**src/rtl/divisor_buf_pkg.sv**
```systemverilog
// Shared constants for the UART baud-rate divisor holding register.
package divisor_buf_pkg;

    localparam int DIV_W = 16;

    localparam logic [1:0] ADDR_DBL = 2'b10;
    localparam logic [1:0] ADDR_DBH = 2'b11;

    localparam logic [DIV_W-1:0] RESET_DIV_C = 16'h0000;

endpackage : divisor_buf_pkg

```
**src/rtl/divisor_buf.sv**
```systemverilog
// Byte-wide staging of the 16-bit baud divisor; the high-byte write commits atomically.
// Optional build macro DIVBUF_ZERO_GUARD_EN rejects commits of an all-zero divisor.
module divisor_buf
    import divisor_buf_pkg::*;
#(
    parameter logic [1:0]       LOW_ADDR  = ADDR_DBL,
    parameter logic [1:0]       HIGH_ADDR = ADDR_DBH,
    parameter logic [DIV_W-1:0] RESET_DIV = RESET_DIV_C
) (
    input  logic             clk,
    input  logic             rst,
    input  logic [1:0]       io_addr,
    input  logic             baud_write,
    input  logic [7:0]       data_in,
    output logic [DIV_W-1:0] div_buf,
    output logic             buf_rdy
);

    logic [DIV_W-1:0] div_buf_q, div_buf_d;
    logic             buf_rdy_q, buf_rdy_d;
    logic [7:0]       low_stage_q, low_stage_d;
    logic             low_seen_q, low_seen_d;
    logic [DIV_W-1:0] assembled;

    assign assembled = {data_in, low_stage_q};

    always_comb begin
        div_buf_d   = div_buf_q;
        buf_rdy_d   = buf_rdy_q;
        low_stage_d = low_stage_q;
        low_seen_d  = low_seen_q;

        if (baud_write) begin
            if (io_addr == LOW_ADDR) begin
                low_stage_d = data_in;
                low_seen_d  = 1'b1;
                buf_rdy_d   = 1'b0;
            end else if (io_addr == HIGH_ADDR) begin
                // A high write without a fresh low byte reuses whatever is staged.
                low_seen_d = 1'b0;
`ifdef DIVBUF_ZERO_GUARD_EN
                if (assembled == '0) begin
                    buf_rdy_d = 1'b0;
                end else begin
                    div_buf_d = assembled;
                    buf_rdy_d = 1'b1;
                end
`else
                div_buf_d = assembled;
                buf_rdy_d = 1'b1;
`endif
            end
        end
    end

    always_ff @(posedge clk) begin
        if (rst) begin
            div_buf_q   <= RESET_DIV;
            buf_rdy_q   <= 1'b0;
            low_stage_q <= 8'h00;
            low_seen_q  <= 1'b0;
        end else begin
            div_buf_q   <= div_buf_d;
            buf_rdy_q   <= buf_rdy_d;
            low_stage_q <= low_stage_d;
            low_seen_q  <= low_seen_d;
        end
    end

    assign div_buf = div_buf_q;
    assign buf_rdy = buf_rdy_q;

endmodule : divisor_buf

```
**config.mk**
```make
export PLATFORM = asap7
export DESIGN_NAME = divisor_buf
export DESIGN_NICKNAME = d
export VERILOG_FILES = /design/src/rtl/divisor_buf_pkg.sv /design/src/rtl/divisor_buf.sv
export SDC_FILE = /design/constraint.sdc
export NUM_CORES = 1
export LEC_CHECK = 0
export CORE_MARGIN = 1
export CORE_UTILIZATION = 56
export CORNER = TC
export DETAILED_ROUTE_END_ITERATION = 6
export DONT_BUFFER_PORTS = 1
export PLACE_DENSITY = 0.74
export SLEW_MARGIN = 15
export SYNTH_ARGS = -nofsm -noshare
export SYNTH_HDL_FRONTEND = slang
export SYNTH_SLANG_ARGS = --single-unit
```
**constraint.sdc**
```tcl
# times in ps, capacitances in fF
create_clock -name clk -period 180 [get_ports clk]
set_input_delay 36 -clock clk [delete_from_list [all_inputs] [get_ports clk]]
set_output_delay 36 -clock clk [all_outputs]
set_load 2 [all_outputs]
```
# After elaboration in Yosys (flattened, before gate mapping)
# Index checks and enable logic that the tools add are counted.
# op_classes
n_mux	2
n_eq_ne	2
bitwise_logic	1
reduce_logical	4
# op_table
operator	count
$eq 2x2->1 const B	2
$reduce_and 2->1	2
$reduce_and 3->1	1
$mux 1	2
$reduce_bool 2->1	1
$not 1->1	1
# totals
in_bits	13
out_inout_bits	17
elab_cells	12
reg_bits	25

# Longest topological paths before layout
# Gate-level depths: netlist of the first run.
# depth
depth_word	3
depth_mapped	5
ltp_nobuf	3

# Least setup slack after synthesis of the first run
# No wires, ideal clock.
# synth_timing
path_type	input -> register
start	input port rst
end	register div_buf_q[15], in the netlist div_buf[15]
path_slack_ps	28.3
n_path_buf	2
t_required_ps	162.1
stages	5
setup_ps	17.9
arrival_time_ps	133.8
path_cell_list	BUFx3 INVx5 BUFx6f OA21x2 OA21x2
# synth_lines
element	line	rtl
start, declared	divisor_buf.sv:11	input logic rst,
end signal, assigned	divisor_buf.sv:63	div_buf_q <= div_buf_d;
end, declared	divisor_buf.sv:19	logic [DIV_W-1:0] div_buf_q, div_buf_d;

# Worst setup path after layout of the first run
# layout_timing
start	register div_buf_q[1], in the netlist div_buf[1]
end	output port div_buf[1]
# layout_lines
element	line	rtl
end, declared	divisor_buf.sv:15	output logic [DIV_W-1:0] div_buf,
# No word-level cell between the ends.

==> results of run 1 <==
cells by family after synthesis:
logic type,count (synthesis)
flip-flops,25
AND/OR/NAND/NOR,5
AO/OA/AOI/OAI,49
buffers and inverters,31
final cells by class:
class,instances,area [µm²]
Multi-Input combinational cell,54,5.88
Sequential cell,25,7.29
Tap cell,36,1.05
Clock buffer,4,0.292
Inverter,27,1.25
Fill cell,147,8.14
Timing Repair Buffer,14,1.04
per-layer routing:
metal / wire [µm] / share of wire [%]
M5: 14 / 6.0
M7: 0 / 0
M4: 35 / 15
M6: 0 / 0
M2: 85 / 37
M3: 98 / 42
state kept, by name, summed over array words and instances, names as in the netlist:
register     cells
buf_rdy          1
low_stage_q      8
div_buf         16
worst register-to-register path, stage by stage, from the launching register on:
cell and delay (ps):
DFFHQNx1 62, INVx1 12, AO21x1 22, OA211x2 34
cells in the mapped netlist:
cell / instances / area, µm²
AOI21x1: 8 / 0.933
NAND2x2: 1 / 0.146
BUFx3: 1 / 0.0875
NAND3x2: 1 / 0.292
OA21x2: 17 / 1.74
AND2x4: 1 / 0.146
INVx2: 1 / 0.0583
AO21x1: 16 / 1.40
INVx5: 1 / 0.102
NOR2x1: 1 / 0.0875
OA211x2: 8 / 0.933
INVx1: 25 / 1.09
BUFx6f: 2 / 0.292
AND3x4: 1 / 0.204
BUFx12f: 1 / 0.262
DFFHQNx1: 25 / 7.29
how the worst min path moves through the flow:
stage,from,to,slack [ps],cells past startpoint
floorplan,div_buf[0],div_buf[0],51,1
global placement,rst,buf_rdy,35,1
detailed placement,rst,buf_rdy,35,1
CTS,data_in[6],div_buf[14],0.004,2
global route,rst,div_buf[12],2,3
finish,rst,div_buf[11],5,3
power groups by stage:
stage               Clock, mW  Combinational, mW  Sequential [mW]
floorplan                   0             0.0379            0.185
global placement            0             0.0363            0.185
detailed placement          0             0.0367            0.185
CTS                    0.0707             0.0417            0.178
global route           0.0749             0.0447            0.178
finish                 0.0694             0.0426            0.178
stage by stage:
stage / hold slack (ps) / util, % / worst slack, ps / area, µm²
after floorplan: 51.4 / - / 28.3 / 15.1
after detailed placement: 35.0 / 62.4 / 46.4 / 15.6
after CTS: 0.00409 / 66.5 / 8.28 / 16.6
final: 5.20 / 67.4 / 10.2 / 16.8
after global routing: 2.34 / 67.4 / 2.45 / 16.8
after global placement: 34.5 / 62.4 / 46.7 / 15.6
==> impl_metrics.json, run 1 <==
{
  "grt_max_degree": 17,
  "viasPerCell": 5.79,
  "fin_crit_ps": 170,
  "cp_cell_sequence": "INVx1",
  "synth_seq_cells": 25,
  "max_freq_mhz": 5890,
  "grt_pass1_wl_um": 374,
  "busiest_layer": "M2",
  "yosys_warnings": 1,
  "syn_avg_cell_area_um2": 0.137,
  "p_comb_share_pct": 14.7,
  "area_growth_pct": 11.5,
  "ys_types": 16,
  "clock-sinks": 25,
  "grtUsagem2_pct": 11.2,
  "cts_buffers": 3,
  "max_slew_margin_pct": 85.1,
  "crit_slowest_cell": "DFFHQNx1",
  "hpwl_um": 169,
  "syn_nets": 123,
  "clock_power_share_pct": 24.0,
  "worst-slew-pin-transition_ps": 47.8,
  "wl_um": 232,
  "synthCells": 110,
  "postCtsHoldBufs": 10,
  "finalHoldViolCount": 0,
  "crit_cells": 1,
  "cp_max_fo": 2,
  "detail_route.wl_per_cell_um": 1.45,
  "clk_pin_slew_worst_paths_ps": 40,
  "die_h_um": 7.19,
  "intPower_mw": 0.218,
  "grt.overflow.total": 0,
  "cts_setup_buffers": 0,
  "grt_pass1_vias": 925,
  "netlist_area_um2": 15.1,
  "hp-class": "input pin to register",
  "vdd_drop_max_mv": 7.43,
  "swShare_pct": 24.8,
  "startpoint": "div_buf[1]",
  "rows": 18,
  "reg2reg_setup_slack_ps": 56,
  "rr_endpoint": "low_stage_q[6]",
  "cts-htree-levels": 1,
  "yosys.area_share.adder_pct": 0,
  "rsz0062_at_grt": "false",
  "synth_comb_area_leader": "compound AO/OA/AOI/OAI gates",
  "powerDensity_nw_per_um2": 17300,
  "criticalPathCategory": "register to output port",
  "m3_usage_pct": 10.6,
  "switchingPower_mw": 0.0720,
  "crit_required_ps": 144,
  "first_pass_iters": 2,
  "cts-root-buf": "BUFx2",
  "setup_viol": 0,
  "maxCapViolations": 0,
  "clock_skew_ps": 3.92,
  "nets": 138,
  "critPathLaunchType": "register",
  "yosysSeqAreaShare_pct": 48.4,
  "dieArea_um2": 51.6,
  "final_cell_mix": "INVx1 (25), DFFHQNx1 (25), OA21x2 (17), BUFx2 (17), AO21x1 (16)",
  "core_um2": 24.9,
  "leakage_nw": 13.8,
  "r2r_cells": 3,
  "drc": 0,
  "track_usage_pct": 5.74,
  "cts_resized": 0,
  "slew_violations": 0,
  "yosys.area_share.simple_pct": 5.81,
  "seqPwrFrac_pct": 61.4,
  "critPathCaptureType": "output port",
  "vias": 926,
  "place_inst": 143,
  "fin_tns_setup_ps": 0,
  "layout.cells.non_filler": 160,
  "status": "finished, final reports clean",
  "synth_xor_area_share_pct": 0,
  "endpoint": "div_buf[1]",
  "finalCritPeriodShare_pct": 94.3,
  "synth_compound_area_share_pct": 33.2,
  "clockBufferDepth": 2,
  "total_power_mw": 0.290,
  "io_buffer_count": 0,
  "drtAntennaViolNets": 0,
  "cts_tree": "built",
  "use_m4_pct": 3.61,
  "die_x_um": 7.19,
  "drt_iter0_drc": 14,
  "worstPathBufferInverterCount": 1,
  "critPathTopFamily": "flip-flops",
  "start_util_pct": 60.4,
  "clock_latency_ps": 49,
  "drive_gt1_share_pct": 39.5,
  "slowest_delay_ps": 64,
  "place.gp.congestion": 0.500,
  "cp.arrival_ps": 134,
  "r2r_start": "low_stage_q[6]",
  "antenna_cells": 0,
  "num_io_pins": 30
}
Power figures use the tool's default switching activity.
==> inputs of run 2 (changes only) <==
--- a/config.mk
+++ b/config.mk
@@ -5,12 +5,12 @@
 export SDC_FILE = /design/constraint.sdc
 export NUM_CORES = 1
 export LEC_CHECK = 0
+export CAP_MARGIN = 20
 export CORE_MARGIN = 1
-export CORE_UTILIZATION = 56
+export CORE_UTILIZATION = 30
 export CORNER = TC
 export DETAILED_ROUTE_END_ITERATION = 6
 export DONT_BUFFER_PORTS = 1
-export PLACE_DENSITY = 0.74
 export SLEW_MARGIN = 15
 export SYNTH_ARGS = -nofsm -noshare
 export SYNTH_HDL_FRONTEND = slang
==> constraint.sdc (replaced) <==
# times in ps, capacitances in fF
create_clock -name clk -period 140 [get_ports clk]
set_input_delay 28 -clock clk [delete_from_list [all_inputs] [get_ports clk]]
set_output_delay 28 -clock clk [all_outputs]
set_load 2 [all_outputs]
==> run 2 against run 1 <==
Against the previous run:
- the run now ends with negative setup slack unresolved
- die area is 60% higher
- register-to-register slack got worse by 40 ps
- non-clock buffer count rose by 4
- clock-buffer cell count unchanged
- first-iteration DRC count rose to 3.4 times the previous value
- cell count increased by 11%
- total power increased by 39%
- combinational power grew 40%
- design area is 7.1% higher
- global-route usage is 1.7 points lower
- flip-flop and latch count unchanged
- largest power group unchanged
==> impl_metrics.json, run 2 (synthesized netlist as in run 1, its figures left out) <==
{
  "viasPerCell": 5.22,
  "cts-root-buf": "BUFx2",
  "use_m4_pct": 3.31,
  "max_slew_margin_pct": 85.1,
  "worst-slew-pin-transition_ps": 47.7,
  "clock_skew_ps": 5.59,
  "postPlaceCellArea_um2": 16.0,
  "cp_cell_sequence": "INVx2",
  "layout.cells.most_common": "DFFHQNx1",
  "io_buffer_count": 0,
  "status": "finished with violations",
  "drtAntennaViolNets": 0,
  "powerDensity_nw_per_um2": 22400,
  "place.gp.congestion": 0.526,
  "detail_route.wl_per_cell_um": 1.43,
  "violations": "negative setup slack",
  "setup_viol": 17,
  "cp.arrival_ps": 128,
  "maxCapViolations": 0,
  "cts_tree": "built",
  "grt.overflow.total": 0,
  "clock_latency_ps": 50,
  "fin_ws_ps": -15.9,
  "worstPathBufferInverterCount": 1,
  "critPathLaunchType": "register",
  "final_cell_mix": "DFFHQNx1 (25), INVx2 (18), OA21x2 (17)",
  "grt_pass1_vias": 870,
  "grtUsagem2_pct": 9.89,
  "max_freq_mhz": 6410,
  "critPathCaptureType": "output port",
  "finalCritPeriodShare_pct": 111,
  "rows": 25,
  "cts_buffers": 3,
  "track_usage_pct": 4.06,
  "slew_violations": 0,
  "start_util_pct": 31.8,
  "fill_cells": 228,
  "vdd_drop_max_mv": 4.27,
  "fin_tns_setup_ps": -253,
  "hpwl_um": 189,
  "busiest_layer": "M2",
  "fin_area_um2": 18.0,
  "drive_gt1_share_pct": 54.7,
  "first_pass_iters": 2,
  "rsz0062_at_grt": "true",
  "hp-class": "input pin to register",
  "grt_max_degree": 17,
  "cts-htree-levels": 1,
  "crit_required_ps": 112,
  "critPathTopFamily": "flip-flops",
  "cp_max_fo": 2,
  "largest_reg_flops": 16,
  "clk_pin_slew_worst_paths_ps": 39,
  "area_growth_pct": 19.5,
  "die_x_um": 9.09,
  "grt_pass1_wl_um": 411,
  "slowest_delay_ps": 64,
  "leakage_nw": 15.9,
  "core_um2": 47.4,
  "multiInputGateArea_um2": 5.88,
  "num_io_pins": 30,
  "die_h_um": 9.09,
  "crit_slowest_cell": "DFFHQNx1",
  "drc": 0,
  "finalHoldViolCount": 0,
  "vias": 929,
  "regArea_um2": 7.29,
  "nets": 142,
  "clockBufferDepth": 2,
  "antenna_cells": 0,
  "preCtsSetupSlack_ps": 8.14,
  "dieArea_um2": 82.5,
  "wl_um": 254,
  "clock-sinks": 25,
  "m3_usage_pct": 6.19,
  "fin_crit_ps": 156,
  "total_power_mw": 0.403,
  "drt_iter0_drc": 47,
  "criticalPathCategory": "register to output port"
}
-- run 2: cell count changes in the layout (fill, tap and decap cells not counted) --
cell	previous run	this run
BUFx3	1	9
INVx2	1	18
BUFx2	17	12
BUFx10	0	1
INVx1	25	8
-- run 2: final cells by class --
| class | instances | area share, % |
|---|---|---|
| clock buffer | 4 | 2.35 |
| inverter | 27 | 8.35 |
| multi-input combinational | 54 | 32.7 |
| sequential | 25 | 40.5 |
| tap | 50 | 8.10 |
| timing repair buffer | 18 | 8.02 |
-- run 2: power breakdown --
part | internal [mW] | total (mW) | switching, mW
Clock | 0.0521 | 0.114 | 0.0621
Combinational | 0.0302 | 0.0596 | 0.0294
Sequential | 0.223 | 0.230 | 0.00643
-- run 2: metal layers --
| metal | wire length (µm) | up-vias |
|---|---|---|
| M1 | - | 392 |
| M2 | 112 | 473 |
| M3 | 93 | 57 |
| M4 | 42 | 7 |
| M5 | 5 | 0 |
| M6 | 0 | 0 |
| M7 | 0 | - |
-- run 2: worst paths after layout --
check,start,endpoint,slack (ps),cells past startpoint
max,div_buf[5],div_buf[5],-16,1
min,rst,buf_rdy,4,2
min reg2reg,low_stage_q[4],div_buf[4],63,2
max reg2reg,low_stage_q[2],low_stage_q[2],16,3
-- run 2: stage by stage --
stage	hold WS [ps]	util [%]	instances
floorplan	47.4	-	110
global placement	26.6	33.7	157
detailed placement	26.7	33.7	157
CTS	2.19	38.0	178
global route	1.49	38.0	178
finish	3.63	38.0	178
-- run 2: repair_timing --
item,CTS,global route
gates cloned,0,0
endpoints found under the hold margin,25,0
pin swaps,0,0
hold buffers,9,0
resized for setup,17,0
endpoints found under the setup margin,17,17
setup buffers,8,0
==> inputs of run 3 (changes only) <==
--- a/config.mk
+++ b/config.mk
@@ -11,6 +11,7 @@
 export CORNER = TC
 export DETAILED_ROUTE_END_ITERATION = 6
 export DONT_BUFFER_PORTS = 1
+export PLACE_DENSITY = 0.49
 export SLEW_MARGIN = 15
 export SYNTH_ARGS = -nofsm -noshare
 export SYNTH_HDL_FRONTEND = slang
==> run 3 against run 2 <==
Against the previous run:
- the run still ends with negative setup slack unresolved
- sequential share of layout area is 0.90 points lower
- flip-flop and latch count stayed put
- worst setup slack worse by 3.7 ps
- fmax is 2.3% lower
- clock power hardly changed
- die area stayed put
- routed wire length is 7.9% higher
- critical path type unchanged
- critical endpoint is now div_buf[6]
==> impl_metrics.json, run 3 (synthesized netlist as in run 1, its figures left out) <==
{
  "busiest_layer": "M2",
  "rsz0062_at_grt": "true",
  "use_m4_pct": 2.38,
  "critPathLaunchType": "register",
  "worstPathBufferInverterCount": 1,
  "clock_latency_ps": 48,
  "reg2reg_setup_slack_ps": 12,
  "holdPathEnd": "low_stage_q[3]",
  "grt_pass1_vias": 942,
  "cts-htree-levels": 1,
  "grt_max_degree": 17,
  "viasPerCell": 5.32,
  "switchingPower_mw": 0.101,
  "track_usage_pct": 4.38,
  "die_h_um": 9.09,
  "swShare_pct": 24.7,
  "holdPathStages": 2,
  "critPathCaptureType": "output port",
  "leakage_nw": 16.5,
  "hp-class": "input pin to register",
  "fill_cells": 268,
  "intPower_mw": 0.307,
  "powerDensity_nw_per_um2": 22200,
  "layout.cells.non_filler": 183,
  "layout.cells.most_common": "DFFHQNx1",
  "cts_buffers": 3,
  "p_comb_share_pct": 15.3,
  "total_power_mw": 0.409,
  "fin_ws_ps": -19.6,
  "final_cell_mix": "DFFHQNx1 (25), INVx2 (18), OA21x2 (17)",
  "crit_slowest_cell": "DFFHQNx1",
  "max_freq_mhz": 6260,
  "max_slew_margin_pct": 84.2,
  "clock_skew_ps": 1.36,
  "rr_endpoint": "buf_rdy",
  "wl_um": 274,
  "cp_max_fo": 2,
  "final_util_pct": 38.8,
  "status": "finished with violations",
  "cts_tree": "built",
  "place.gp.congestion": 0.526,
  "violations": "negative setup slack",
  "first_pass_iters": 2,
  "r2r_start": "buf_rdy",
  "whs_ps": 2.47,
  "core_um2": 47.4,
  "slew_violations": 0,
  "slowest_delay_ps": 66,
  "crit_required_ps": 112,
  "area_growth_pct": 22.2,
  "drtAntennaViolNets": 0,
  "clock_power_share_pct": 28.5,
  "m3_usage_pct": 7.70,
  "drt_iter0_drc": 29,
  "setup_viol": 17,
  "worst-slew-pin-transition_ps": 50.7,
  "drive_gt1_share_pct": 56.4,
  "die_x_um": 9.09,
  "rows": 25,
  "cp.arrival_ps": 132,
  "num_io_pins": 30,
  "cts-root-buf": "BUFx2",
  "min_from": "data_in[3]",
  "critPathTopFamily": "flip-flops",
  "finalHoldViolCount": 0,
  "fin_crit_ps": 160,
  "cp_cell_sequence": "INVx2",
  "clockBufferDepth": 2,
  "finalCritPeriodShare_pct": 114,
  "clock-sinks": 25,
  "io_buffer_count": 0,
  "seqPwrFrac_pct": 56.2,
  "grt_pass1_wl_um": 426,
  "grtUsagem2_pct": 9.67,
  "vias": 973,
  "hpwl_um": 190,
  "grt.overflow.total": 0,
  "detail_route.wl_per_cell_um": 1.50,
  "nets": 147,
  "r2r_cells": 3,
  "preCtsSetupSlack_ps": 11.0,
  "largest_reg_flops": 16,
  "dieArea_um2": 82.5,
  "place_inst": 158,
  "antenna_cells": 0,
  "vdd_drop_max_mv": 4.18,
  "start_util_pct": 31.8,
  "drc": 0,
  "criticalPathCategory": "register to output port",
  "maxCapViolations": 0,
  "clk_pin_slew_worst_paths_ps": 45
}
==> run 3: power groups by stage <==
stage	combinational [mW]	sequential, mW	clock (mW)
after floorplan	0.0489	0.238	0
after global placement	0.0479	0.238	0
after detailed placement	0.0481	0.238	0
after CTS	0.0629	0.230	0.119
after global routing	0.0662	0.230	0.124
final	0.0625	0.230	0.117
==> run 3: metal layers <==
metal  vias to the layer above  routed length, µm
M3                          52                114
M7                           -                  0
M5                           0                 13
M6                           0                  0
M2                         501                112
M4                          18                 34
M1                         402                  -
==> run 3: worst max path at each step <==
| stage | from | to | slack [ps] | cells after the start |
|---|---|---|---|---|
| after floorplan | rst | div_buf[15] | 0.6 | 5 |
| after global placement | baud_write | div_buf[10] | 12 | 3 |
| after detailed placement | baud_write | div_buf[15] | 11 | 3 |
| after CTS | div_buf[6] | div_buf[6] | -21 | 1 |
| after global routing | div_buf[3] | div_buf[3] | -26 | 1 |
| final | div_buf[6] | div_buf[6] | -20 | 1 |
==> run 3: area by class of cell <==
cell class	instances	area, µm²	share of cell area (%)
clock buffers	4	0.423	2.30
inverters	27	1.50	8.16
multi-input cells	54	5.88	31.9
flip-flops and latches	25	7.29	39.6
well taps	50	1.46	7.92
repair buffers	23	1.85	10.1
==> run 3: through the flow <==
| step | setup TNS (ps) | area [µm²] |
|---|---|---|
| after detailed placement | 0 | 16.1 |
| after global placement | 0 | 16.1 |
| after CTS | -299 | 18.3 |
| after global routing | -376 | 18.4 |
| final | -280 | 18.4 |
| after floorplan | 0 | 15.1 |
==> run 3: what timing repair did <==
item | 4_1_cts | 5_1_grt
pin swaps | 0 | 0
gates cloned | 0 | 0
gates resized for setup | 17 | 0
setup buffers | 9 | 1
hold buffers | 11 | 0
endpoints found under the setup margin | 17 | 17
hold endpoints to repair | 25 | 0
